### src/rtl/mv_xbar_pkg.sv
// rtl/mv_xbar_pkg.sv - TL-UL types and host-tag helpers shared by the host arbiter.
package mv_xbar_pkg;

    localparam int TL_AW  = 32;
    localparam int TL_DW  = 32;
    localparam int TL_AIW = 8;
    localparam int TL_SZW = 2;
    localparam int TL_DBW = TL_DW / 8;

    typedef enum logic [2:0] {PutFullData = 3'h0, PutPartialData = 3'h1, Get = 3'h4} tl_a_op_e;
    typedef enum logic [2:0] {AccessAck = 3'h0, AccessAckData = 3'h1} tl_d_op_e;

    // Wide enough for the largest supported host count (8).
    typedef logic [2:0] host_idx_t;

    typedef struct packed {
        logic              a_valid;
        tl_a_op_e          a_opcode;
        logic [2:0]        a_param;
        logic [TL_SZW-1:0] a_size;
        logic [TL_AIW-1:0] a_source;
        logic [TL_AW-1:0]  a_address;
        logic [TL_DBW-1:0] a_mask;
        logic [TL_DW-1:0]  a_data;
        logic              d_ready;
    } tl_h2d_t;

    typedef struct packed {
        logic              d_valid;
        tl_d_op_e          d_opcode;
        logic [2:0]        d_param;
        logic [TL_SZW-1:0] d_size;
        logic [TL_AIW-1:0] d_source;
        logic              d_sink;
        logic [TL_DW-1:0]  d_data;
        logic              d_error;
        logic              a_ready;
    } tl_d2h_t;

    function automatic int host_id_w(input int n);
        return (n > 1) ? $clog2(n) : 1;
    endfunction

    function automatic int cnt_w(input int m);
        return $clog2(m + 1);
    endfunction

    // Host index occupies the top w bits of the source id.
    function automatic logic [TL_AIW-1:0] tag_source(input logic [TL_AIW-1:0] src,
                                                     input host_idx_t idx, input int w);
        logic [TL_AIW-1:0] keep;
        keep = {TL_AIW{1'b1}} >> w;
        return (src & keep) | ({{(TL_AIW-3){1'b0}}, idx} << (TL_AIW - w));
    endfunction

    function automatic logic [TL_AIW-1:0] untag_source(input logic [TL_AIW-1:0] src, input int w);
        return src & ({TL_AIW{1'b1}} >> w);
    endfunction

endpackage

### src/rtl/mv_rr_arb.sv
// rtl/mv_rr_arb.sv - Round-robin request arbiter with an external grant lock.
module mv_rr_arb
    import mv_xbar_pkg::*;
#(
    parameter int NumHosts = 2
) (
    input  logic                clk_i,
    input  logic                rst_ni,
    input  logic [NumHosts-1:0] req,
    input  logic                lock,
    input  host_idx_t           locked_idx,
    input  logic                advance,
    output logic                gnt_valid,
    output host_idx_t           gnt_idx,
    output logic [NumHosts-1:0] gnt_onehot
);

    host_idx_t           ptr_q;
    logic [NumHosts-1:0] req_rot;
    int unsigned         cand;

    // Scan from the highest offset down so the lowest offset after the pointer wins.
    always_comb begin
        req_rot   = NumHosts'({req, req} >> ptr_q);
        gnt_valid = 1'b0;
        gnt_idx   = '0;
        cand      = 0;
        if (lock) begin
            gnt_valid = 1'b1;
            gnt_idx   = locked_idx;
        end else begin
            for (int off = NumHosts - 1; off >= 0; off--) begin
                if (req_rot[off]) begin
                    cand = int'(ptr_q) + off;
                    if (cand >= NumHosts) cand = cand - NumHosts;
                    gnt_valid = 1'b1;
                    gnt_idx   = host_idx_t'(cand);
                end
            end
        end
        for (int i = 0; i < NumHosts; i++) begin
            gnt_onehot[i] = gnt_valid && (gnt_idx == host_idx_t'(i));
        end
    end

    always_ff @(posedge clk_i or negedge rst_ni) begin
        if (!rst_ni) begin
            ptr_q <= '0;
        end else if (advance) begin
            ptr_q <= (gnt_idx == host_idx_t'(NumHosts - 1)) ? '0 : gnt_idx + 3'd1;
        end
    end

endmodule

### src/rtl/tlul_host_arbiter.sv
// rtl/tlul_host_arbiter.sv - N-host to 1-device TL-UL arbiter with source tagging and per-host limits.
module tlul_host_arbiter
    import mv_xbar_pkg::*;
#(
    parameter int  NumHosts       = 2,
    parameter int  MaxOutstanding = 2,
    localparam int HostIdW        = host_id_w(NumHosts),
    localparam int CntW           = cnt_w(MaxOutstanding)
) (
    input  logic            clk_i,
    input  logic            rst_ni,
    input  tl_h2d_t         tl_h_i [NumHosts],
    output tl_d2h_t         tl_h_o [NumHosts],
    output tl_h2d_t         tl_d_o,
    input  tl_d2h_t         tl_d_i,
    output logic            bad_rsp_o,
    output logic [CntW-1:0] outstanding_o [NumHosts]
);

    logic [NumHosts-1:0] eligible, gnt_onehot, inc, dec;
    logic                gnt_valid, lock_q, a_hs, d_hs, tag_ok;
    host_idx_t           gnt_idx, locked_idx_q, rsp_idx;
    logic [CntW-1:0]     cnt_q [NumHosts];

    always_comb begin
        for (int i = 0; i < NumHosts; i++) begin
            eligible[i] = tl_h_i[i].a_valid && (cnt_q[i] < CntW'(MaxOutstanding));
        end
    end

    mv_rr_arb #(.NumHosts(NumHosts)) u_arb (
        .clk_i      (clk_i),
        .rst_ni     (rst_ni),
        .req        (eligible),
        .lock       (lock_q),
        .locked_idx (locked_idx_q),
        .advance    (a_hs),
        .gnt_valid  (gnt_valid),
        .gnt_idx    (gnt_idx),
        .gnt_onehot (gnt_onehot)
    );

    assign rsp_idx   = host_idx_t'(tl_d_i.d_source[TL_AIW-1 -: HostIdW]);
    assign tag_ok    = {1'b0, rsp_idx} < 4'(NumHosts);
    assign a_hs      = tl_d_o.a_valid && tl_d_i.a_ready;
    assign d_hs      = tl_d_i.d_valid && tl_d_o.d_ready && tag_ok;
    assign bad_rsp_o = rst_ni && tl_d_i.d_valid && !tag_ok;

    // Responses with an unknown tag are accepted and dropped so the device never stalls on them.
    always_comb begin
        tl_d_o = '0;
        for (int i = 0; i < NumHosts; i++) begin
            if (gnt_onehot[i]) begin
                tl_d_o          = tl_h_i[i];
                tl_d_o.a_source = tag_source(tl_h_i[i].a_source, host_idx_t'(i), HostIdW);
            end
        end
        tl_d_o.a_valid = rst_ni && gnt_valid && tl_d_o.a_valid;
        tl_d_o.d_ready = !tag_ok;
        for (int i = 0; i < NumHosts; i++) begin
            if (tag_ok && rsp_idx == host_idx_t'(i)) tl_d_o.d_ready = tl_h_i[i].d_ready;
        end
    end

    always_comb begin
        for (int i = 0; i < NumHosts; i++) begin
            tl_h_o[i]          = tl_d_i;
            tl_h_o[i].d_source = untag_source(tl_d_i.d_source, HostIdW);
            tl_h_o[i].d_valid  = rst_ni && tl_d_i.d_valid && tag_ok && (rsp_idx == host_idx_t'(i));
            tl_h_o[i].a_ready  = rst_ni && gnt_onehot[i] && tl_d_i.a_ready;
            inc[i]             = a_hs && gnt_onehot[i];
            dec[i]             = d_hs && (rsp_idx == host_idx_t'(i));
            outstanding_o[i]   = cnt_q[i];
        end
    end

    always_ff @(posedge clk_i or negedge rst_ni) begin
        if (!rst_ni) begin
            lock_q       <= 1'b0;
            locked_idx_q <= '0;
        end else begin
            lock_q       <= tl_d_o.a_valid && !tl_d_i.a_ready;
            locked_idx_q <= gnt_idx;
        end
    end

    always_ff @(posedge clk_i or negedge rst_ni) begin
        if (!rst_ni) begin
            for (int i = 0; i < NumHosts; i++) cnt_q[i] <= '0;
        end else begin
            for (int i = 0; i < NumHosts; i++) begin
                if (inc[i] && !dec[i]) begin
                    cnt_q[i] <= cnt_q[i] + CntW'(1);
                end else if (dec[i] && !inc[i] && cnt_q[i] != '0) begin
                    cnt_q[i] <= cnt_q[i] - CntW'(1);
                end
            end
        end
    end

    for (genvar gi = 0; gi < NumHosts; gi++) begin : g_sva
        a_src_clean: assert property (@(posedge clk_i) disable iff (!rst_ni)
            tl_h_i[gi].a_valid |-> tl_h_i[gi].a_source[TL_AIW-1 -: HostIdW] == '0);
        no_underflow: assert property (@(posedge clk_i) disable iff (!rst_ni)
            (dec[gi] && !inc[gi]) |-> cnt_q[gi] != '0);
    end

endmodule

### config.mk
export PLATFORM = ihp-sg13g2
export DESIGN_NAME = tlul_host_arbiter
export DESIGN_NICKNAME = d
export VERILOG_FILES = /design/src/rtl/mv_xbar_pkg.sv /design/src/rtl/mv_rr_arb.sv /design/src/rtl/tlul_host_arbiter.sv
export SDC_FILE = /design/constraint.sdc
export NUM_CORES = 1
export LEC_CHECK = 0
export ABC_CLOCK_PERIOD_IN_PS = 1420
export BUFFER_PORTS_ARGS = -buffer_cell sg13g2_buf_2
export CAP_MARGIN = 20
export CORE_MARGIN = 24
export CORE_UTILIZATION = 32
export DETAILED_ROUTE_END_ITERATION = 6
export GPL_TIMING_DRIVEN = 0
export PLACE_DENSITY = 0.83
export SETUP_SLACK_MARGIN = 0.1
export SLEW_MARGIN = 15
export SYNTH_ARGS = -nofsm -noshare
export SYNTH_HDL_FRONTEND = slang
export SYNTH_SLANG_ARGS = --single-unit
### constraint.sdc
create_clock -name clk_i -period 1.42 [get_ports clk_i]
set_input_delay 0.284 -clock clk_i [delete_from_list [all_inputs] [get_ports clk_i]]
set_output_delay 0.284 -clock clk_i [all_outputs]
set_load 0.1 [all_outputs]
## After elaboration in Yosys (flattened, before gate mapping)

Cells that the tools add are included.

| word-level totals | value |
|---|---|
| output and inout port bits | 195 |
| input port bits | 226 |
| register bits | 11 |
| word-level logic and storage cells | 80 |

| cells by class | value |
|---|---|
| equal/unequal tests | 1 |
| multiplexer cells | 17 |
| reduce and logical (&&, ||, !) cells | 43 |
| shift-type cells | 1 |
| $lt $le $gt $ge | 5 |
| add/sub/neg operators | 8 |

Operators with widths:

| kind | number |
|---|---|
| $mux 86 | 2 |
| $logic_and 1x1->1 | 31 |
| $mux 3 | 6 |
| $mux 2 | 4 |
| $reduce_bool 2->1 | 4 |
| $logic_not 1->1 | 6 |
| $logic_not 3->1 | 2 |
| $sub 3x2->3 const B | 2 |
| $mux 1 | 5 |
| $add 2x1->2 const B | 2 |
| $add 3x1->4 const B | 1 |
| $ge 4x2->1 const B | 1 |
| $lt 2x2->1 const B | 2 |
| $shr 4x3->2 | 1 |
| $sub 2x1->2 const B | 2 |
| $add 3x1->3 const B | 1 |
| $eq 3x1->1 const B | 1 |
| $ge 3x2->1 const B | 1 |
| $lt 1x2->1 const B | 1 |

## Logic depth before layout (Yosys ltp)

Gate-level depths: netlist of the first run.

| logic depth | value |
|---|---|
| depth in word-level cells | 18 |
| mapped depth | 8 |
| gate-level depth less buffers | 5 |

## Hierarchy

Synthesis of the first run repeated with hierarchy kept, for this count alone.

| unflattened totals | value |
|---|---|
| cell total of the unflattened synthesis | 379 |
| area total of the unflattened synthesis | 3,625.7 um2 |

By module, submodules not included:

| module | instances | sequential area each (um2) | cells an instance | area each (um2) |
|---|---|---|---|---|
| tlul_host_arbiter | 1 | 391.9 | 344 | 3,153.9 |
| mv_rr_arb | 1 | 147.0 | 35 | 471.7 |

## Worst setup path after synthesis of the first run

Ideal clock, no wire load.

| timing path | value |
|---|---|
| path type | register to output |
| start point | register cnt_q, in the netlist outstanding_o[1] |
| end point | output tl_d_o[10] (netlist bit) |
| arrival time | 1.828 ns |
| data required time | 1.136 ns |
| buffers on the path | 3 |
| stages on the path, launching flop included | 9 |
| slack | -0.692 ns |
| cell sequence | dfrbpq_1 > inv_1 > and3_1 > nand2_1 > nand3_1 > buf_4 > buf_16 > buf_8 > o21ai_1 |

RTL lines:

| what | RTL line | source |
|---|---|---|
| start, declared | tlul_host_arbiter.sv:23 | `logic [CntW-1:0] cnt_q [NumHosts];` |
| start signal, assigned by index | tlul_host_arbiter.sv:93 | `cnt_q[i] <= cnt_q[i] + CntW'(1);` |
| start signal, assigned by index | tlul_host_arbiter.sv:95 | `cnt_q[i] <= cnt_q[i] - CntW'(1);` |
| end, declared | tlul_host_arbiter.sv:14 | `output tl_h2d_t tl_d_o,` |

==> run summary, run 1 <==
status: finished, violations left
violated checks: setup timing
gr usage total: 0.155
Synth top area share: 0.192
drc violations: 0
PnR worst setup slack: -0.422 ns
final wirelength: 33600 um
Tap Cells: 0
Area contributors post-synth: o21ai_1, buf_1, nand2_1
maximum VDD drop: 0.00343 V
fin. max-slew vios: 0
hold buffers post-CTS: 0
share of layout cells above drive strength 1: 0.545
WP data required: 1.14 ns
CTS Root Cell: buf_4
f_max: 0.543 GHz
worst hold margin: 0.233 ns
die area: 0.0258 mm2
Sw Pwr: 766 uW
fin util: 0.860
antenna violations before repair: 0
DIE HEIGHT: 161 um
vias per cell: 5.78
Avg WL per Cell: 38.4 um
P&R area growth vs syn: 160%
Cell Area, Synth: 0.00407 mm2
core area: 0.0123 mm2
cell taking the most area after synthesis: o21ai_1
register clock-pin slew on the reported worst setup and hold paths: 0.04 ns
# clock sinks: 11
final setup vio count: 92
first-pass GRT wire length: 42400 um
H-Tree Depth: 1
nets: 1104
drt first pass iters: 5
Max-slew headroom: 0.908
Worst-Skew Late Latency: 0.18 ns
pins over their fanout limit: 0
crit path launch type: flip-flop
antenna cells: 0
I/O pins: 421
GRT Residual Overflow: 0
Max-Cap Viols: 0
CP arrival: 1.56 ns
Comb power frac: 0.628
drt initial violations: 603
Worst Skew: 0.00489 ns
Flop pwr share: 0.268
number of synthesized register bits: 11
Min-Delay Path Class: input port to flip-flop
largest net degree at the start of global routing: 9
die span in x: 161 um
via count of the first global-routing pass: 4479
Setup crit end kind: primary output
Vias: 5069
Max Buffers Root-to-Sink: 2
synthesized area per cell: 9.06 um2
YS warnings: 1
RSZ-0062 raised after global routing: yes
Internal: 745 uW
Rows: 29
count of cell types in the netlist: 26
fillcell total: 364
Clk network pwr share: 0.103
Mapped Cells: 449
final hold violation count: 0
pwr dens: 143 mW/mm2
Final GP Congestion: 0.663
PortBufs: 366
Sw Ratio: 0.507
TritonCTS clock tree: done
starting density of the core: 0.331
kind of critical path: flip-flop to primary output
detailed placer's ending HPWL: 23500 um
Final period util: 1.30
P_leak: 294 nW
CTS Buf Count: 3
worst-margin pin slew: 0.232 ns
Seq/Total Area, Yosys: 0.132
worst-path fanout max: 8
min Tclk post-route: 1.84 ns
Post-DRT Antenna Nets: 0
[final timing paths]
| path | to | startpoint | slack, ns | cells past startpoint |
|---|---|---|---|---|
| max in group asynchronous | u_arb.ptr_q[1]$_DFFE_PN0P_ | rst_ni | 0.87 | 2 |
| min in group asynchronous | outstanding_o[3]$_DFFE_PN0P_ | rst_ni | 0.35 | 1 |
| worst min-delay path | lock_q$_DFF_PN0_ | tl_d_i[0] | 0.23 | 2 |
| worst max-delay path | tl_d_o[1] | lock_q$_DFF_PN0_ | -0.42 | 12 |
| worst max register to register | outstanding_o[3]$_DFFE_PN0P_ | outstanding_o[1]$_DFFE_PN0P_ | -0.08 | 14 |
| worst min register to register | locked_idx_q[1]$_DFF_PN0_ | locked_idx_q[1]$_DFF_PN0_ | 0.30 | 1 |
[layer usage]
layer / track usage / vias to the layer above / part of all wire / routed length (um)
Metal1: - / 2138 / - / -
Metal2: 0.410 / 2423 / 0.50 / 16700
Metal3: 0.220 / 487 / 0.39 / 13100
Metal4: 0.0129 / 21 / 0.11 / 3640
Metal5: 0.00123 / - / 0.0047 / 159
[flip-flops by register name, indices dropped and copies added, names as in the netlist]
signal and cells:
outstanding_o 4, locked_idx_q 3, u_arb.ptr_q 3, lock_q 1
[repair_timing]
| action | in CTS | in global routing |
|---|---|---|
| setup buffers | 25 | 11 |
| setup endpoints to repair | 95 | 96 |
| pin swaps | 43 | 33 |
| resized for setup | 303 | 40 |
[cell usage after synthesis]
cell      count
and4_1        1
tielo         1
nand3b_1      1
and2_1        6
buf_16        1
and3_1        4
nand3_1       4
a221oi_1      5
or2_1         2
nor3_1        2
a22oi_1       1
buf_1       106
nor2_2        2
dfrbpq_1     11
nand2_1      90
buf_8         8
nor2_1       10
buf_2         6
a21o_1        3
nor2b_1       2
o21ai_1      86
nor2b_2       1
buf_4         1
mux2_1        3
a21oi_1       3
inv_1        89
[layout make-up]
| class | count | area [um2] | area share |
|---|---|---|---|
| Tie cell | 3 | 21.8 | 0.00206 |
| Clock buffer | 3 | 43.5 | 0.00411 |
| Buffer | 122 | 1410 | 0.133 |
| Multi-Input combinational cell | 226 | 2130 | 0.201 |
| Timing Repair Buffer | 422 | 5940 | 0.561 |
| Inverter | 89 | 490 | 0.0463 |
| Clock inverter | 1 | 5.44 | 0.000514 |
| Sequential cell | 11 | 546 | 0.0516 |
[worst max-delay path: stages, from the launching register on]
cell	delay [ns]
dfrbpq_2	0.21
nor2_2	0.08
and3_2	0.18
nand2_1	0.11
nand3_1	0.09
buf_4	0.12
buf_16	0.07
buf_16	0.08
buf_16	0.07
buf_16	0.07
buf_1	0.08
o21ai_1	0.10
buf_8	0.13
[metrics by stage]
stage          TNS, ns  power, mW  instances  instance area (um2)  worst slack [ns]
2_1_floorplan   -44.53       1.02        451                 4180            -0.544
3_3_place_gp    -21.65       1.30        817                 7500            -0.307
3_5_place_dp    -63.91       1.31        838                 7650            -0.940
4_1_cts         -21.55       1.47        866                10200            -0.327
5_1_grt         -35.70       1.56        877                10600            -0.499
6_report        -29.14       1.51        877                10600            -0.422
[power groups by stage]
stage | Clock [mW] | Sequential, mW | Combinational, mW
2_1_floorplan | 0 | 0.411 | 0.607
3_3_place_gp | 0 | 0.411 | 0.888
3_5_place_dp | 0 | 0.411 | 0.901
4_1_cts | 0.155 | 0.406 | 0.913
5_1_grt | 0.179 | 0.405 | 0.976
6_report | 0.156 | 0.406 | 0.950
[kinds of logic (layout without fill, tap and decap cells)]
group | after synthesis | in the layout | share of synthesized area
other | 1 | 3 | 0.00178
buffers and inverters | 211 | 637 | 0.383
AOI/OAI and AO/OA | 98 | 98 | 0.228
and+or+nand+nor | 125 | 125 | 0.242
muxes | 3 | 3 | 0.0134
DFF | 11 | 11 | 0.132
[cell usage in the layout, fill, tap and decap left out, types with 4 or more instances in the layout]
cell	n
dfrbpq_2	4
nor2_1	8
buf_2	285
dfrbpq_1	7
buf_4	6
nand2_2	39
and2_1	5
buf_1	122
nand3_1	4
buf_16	31
buf_8	103
o21ai_1	86
a221oi_1	5
nand2_1	51
inv_1	89
nor2_2	4
(Power assumes the default switching activity.)
==> run 2, diff against run 1 <==
--- a/config.mk
+++ b/config.mk
@@ -8,6 +8,7 @@
 export ABC_CLOCK_PERIOD_IN_PS = 1420
 export BUFFER_PORTS_ARGS = -buffer_cell sg13g2_buf_2
 export CAP_MARGIN = 20
+export CORE_ASPECT_RATIO = 0.5
 export CORE_MARGIN = 24
 export CORE_UTILIZATION = 32
 export DETAILED_ROUTE_END_ITERATION = 6
==> run 2 against run 1 <==
Net effect:
- the run still ends with setup timing unresolved
- hold slack gained 0.063 ns
- global-route usage shrank 1.2 points
- clock skew grew 0.0027 ns
- cell area grew 2.7%
- sequential share of layout area shrank 0.15 points
- sequential cell count is the same
- maximum frequency shrank 6.9%
- core utilization grew 4.2 points
- largest power group unchanged
- highest routed layer unchanged
==> run summary, run 2 (synthesis gave the netlist of run 1 again) <==
fin. max-slew vios: 0
detailed placer's ending HPWL: 23200 um
antenna cells: 0
Flop pwr share: 0.255
Final period util: 1.39
Max-slew headroom: 0.885
Tap Cells: 0
WP data required: 1.14 ns
most common cell after layout, fill and taps aside: buf_2
final setup vio count: 94
violated checks: setup timing
status: finished, violations left
P_leak: 265 nW
Max-Cap Viols: 0
Vias: 4970
RSZ-0062 raised after global routing: yes
Final GP Congestion: 0.650
vias per cell: 5.54
drt initial violations: 449
Min-Delay Path Class: input port to flip-flop
Sw Ratio: 0.483
TritonCTS clock tree: done
gr usage total: 0.144
CTS Buf Count: 3
GRT Residual Overflow: 0
starting density of the core: 0.338
pins over their fanout limit: 0
Max Buffers Root-to-Sink: 2
Comb power frac: 0.590
register clock-pin slew on the reported worst setup and hold paths: 0.03 ns
CP top delay family: buffers and inverters
CP arrival: 1.69 ns
worst reg2reg startpoint: locked_idx_q[1]$_DFF_PN0_
most used cell along the critical path: buf_16
largest net degree at the start of global routing: 9
maximum VDD drop: 0.00357 V
r2r setup slk: -0.52 ns
worst r2r dst: lock_q$_DFF_PN0_
drt first pass iters: 4
worst path bufs/invs: 7
Worst-Skew Late Latency: 0.13 ns
die area: 0.0265 mm2
Setup crit end kind: primary output
drc violations: 0
share of layout cells above drive strength 1: 0.523
Clk network pwr share: 0.155
core area: 0.0120 mm2
antenna violations before repair: 0
DIE HEIGHT: 128 um
nets: 1124
pwr dens: 147 mW/mm2
HP Start: tl_d_i[0]
Worst Skew: 0.00763 ns
Slowest cell on crit path: o21ai_1
slowest stage delay, CP: 0.22 ns
worst hold margin: 0.296 ns
first-pass GRT wire length: 40600 um
max FFs per register: 4
I/O pins: 421
kind of critical path: flip-flop to primary output
via count of the first global-routing pass: 4431
Avg WL per Cell: 37.5 um
fin util: 0.902
worst path cell trace: nor2_1, a21oi_1, nor2_2, buf_1, nand3_1, buf_4, buf_16, buf_16, buf_16, buf_16, o21ai_1, buf_8
die span in x: 207 um
most frequent cells in the layout: buf_2, buf_1, buf_8, inv_1, o21ai_1
PnR worst setup slack: -0.558 ns
PortBufs: 366
final wirelength: 33600 um
worst-margin pin slew: 0.288 ns
final hold violation count: 0
fillcell total: 320
min Tclk post-route: 1.98 ns
worst-path fanout max: 7
Internal: 825 uW
f_max: 0.506 GHz
crit path launch type: flip-flop
H-Tree Depth: 1
worst hold path stage count: 2
# clock sinks: 11
P&R area growth vs syn: 167%
worst hold endpoint: lock_q$_DFF_PN0_
Sw Pwr: 770 uW
Final Non-Filler Cells: 897
CTS Root Cell: buf_8
Post-DRT Antenna Nets: 0
worst reg-to-reg path cell count: 20
dpl cells: 838
Rows: 20
-- run 2: cell count changes in the layout (fill, tap and decap cells not counted), sizes merged --
cell	delta
buf	+20
-- run 2: through the flow --
| step | total power, mW | TNS [ns] | worst slack [ns] | area [um2] |
|---|---|---|---|---|
| floorplan | 1.02 | -44.53 | -0.544 | 4180 |
| global placement | 1.30 | -21.02 | -0.353 | 7500 |
| detailed placement | 1.31 | -63.50 | -0.899 | 7650 |
| CTS | 1.55 | -21.45 | -0.347 | 10300 |
| global route | 1.64 | -45.98 | -0.604 | 10900 |
| finish | 1.60 | -41.51 | -0.558 | 10900 |
-- run 2: area by class of cell --
class	instances	area [um2]	area share
clock inverters	1	5.44	0.000501
flip-flops and latches	11	544	0.0501
plain buffers	122	1380	0.127
clock buffers	3	70.8	0.00651
tie cells	3	21.8	0.00200
repair buffers	442	6280	0.578
multi-input cells	226	2070	0.191
inverters	89	488	0.0449
-- run 2: how the worst max path moves through the flow --
stage / endpoint / start / cells past startpoint / slack, ns
floorplan: tl_d_o[14] / outstanding_o[3]$_DFFE_PN0P_ / 8 / -0.54
global placement: tl_d_o[4] / tl_h_i[171] / 10 / -0.35
detailed placement: tl_d_o[4] / tl_h_i[171] / 12 / -0.90
CTS: tl_d_o[4] / tl_h_i[171] / 12 / -0.35
global route: tl_d_o[4] / locked_idx_q[1]$_DFF_PN0_ / 12 / -0.60
finish: tl_d_o[4] / locked_idx_q[1]$_DFF_PN0_ / 12 / -0.56
-- run 2: what timing repair did --
item / CTS / global route
pin swaps: 26 / 28
hold buffers: 0 / 0
gates resized for setup: 282 / 56
setup endpoints to repair: 92 / 96
setup buffers: 36 / 19
-- run 2: power by group through the flow --
| stage | Clock [mW] | Sequential (mW) | Combinational [mW] |
|---|---|---|---|
| 4_1_cts | 0.240 | 0.407 | 0.904 |
| 3_3_place_gp | 0 | 0.411 | 0.886 |
| 3_5_place_dp | 0 | 0.411 | 0.896 |
| 2_1_floorplan | 0 | 0.411 | 0.607 |
| 6_report | 0.247 | 0.407 | 0.941 |
| 5_1_grt | 0.263 | 0.407 | 0.970 |
-- run 2: routing by layer --
metal,vias up,GRT usage,wire [um]
Metal5,-,0.00252,156
Metal4,6,0.00666,3060
Metal3,376,0.182,11500
Metal2,2417,0.412,18900
Metal1,2171,-,-
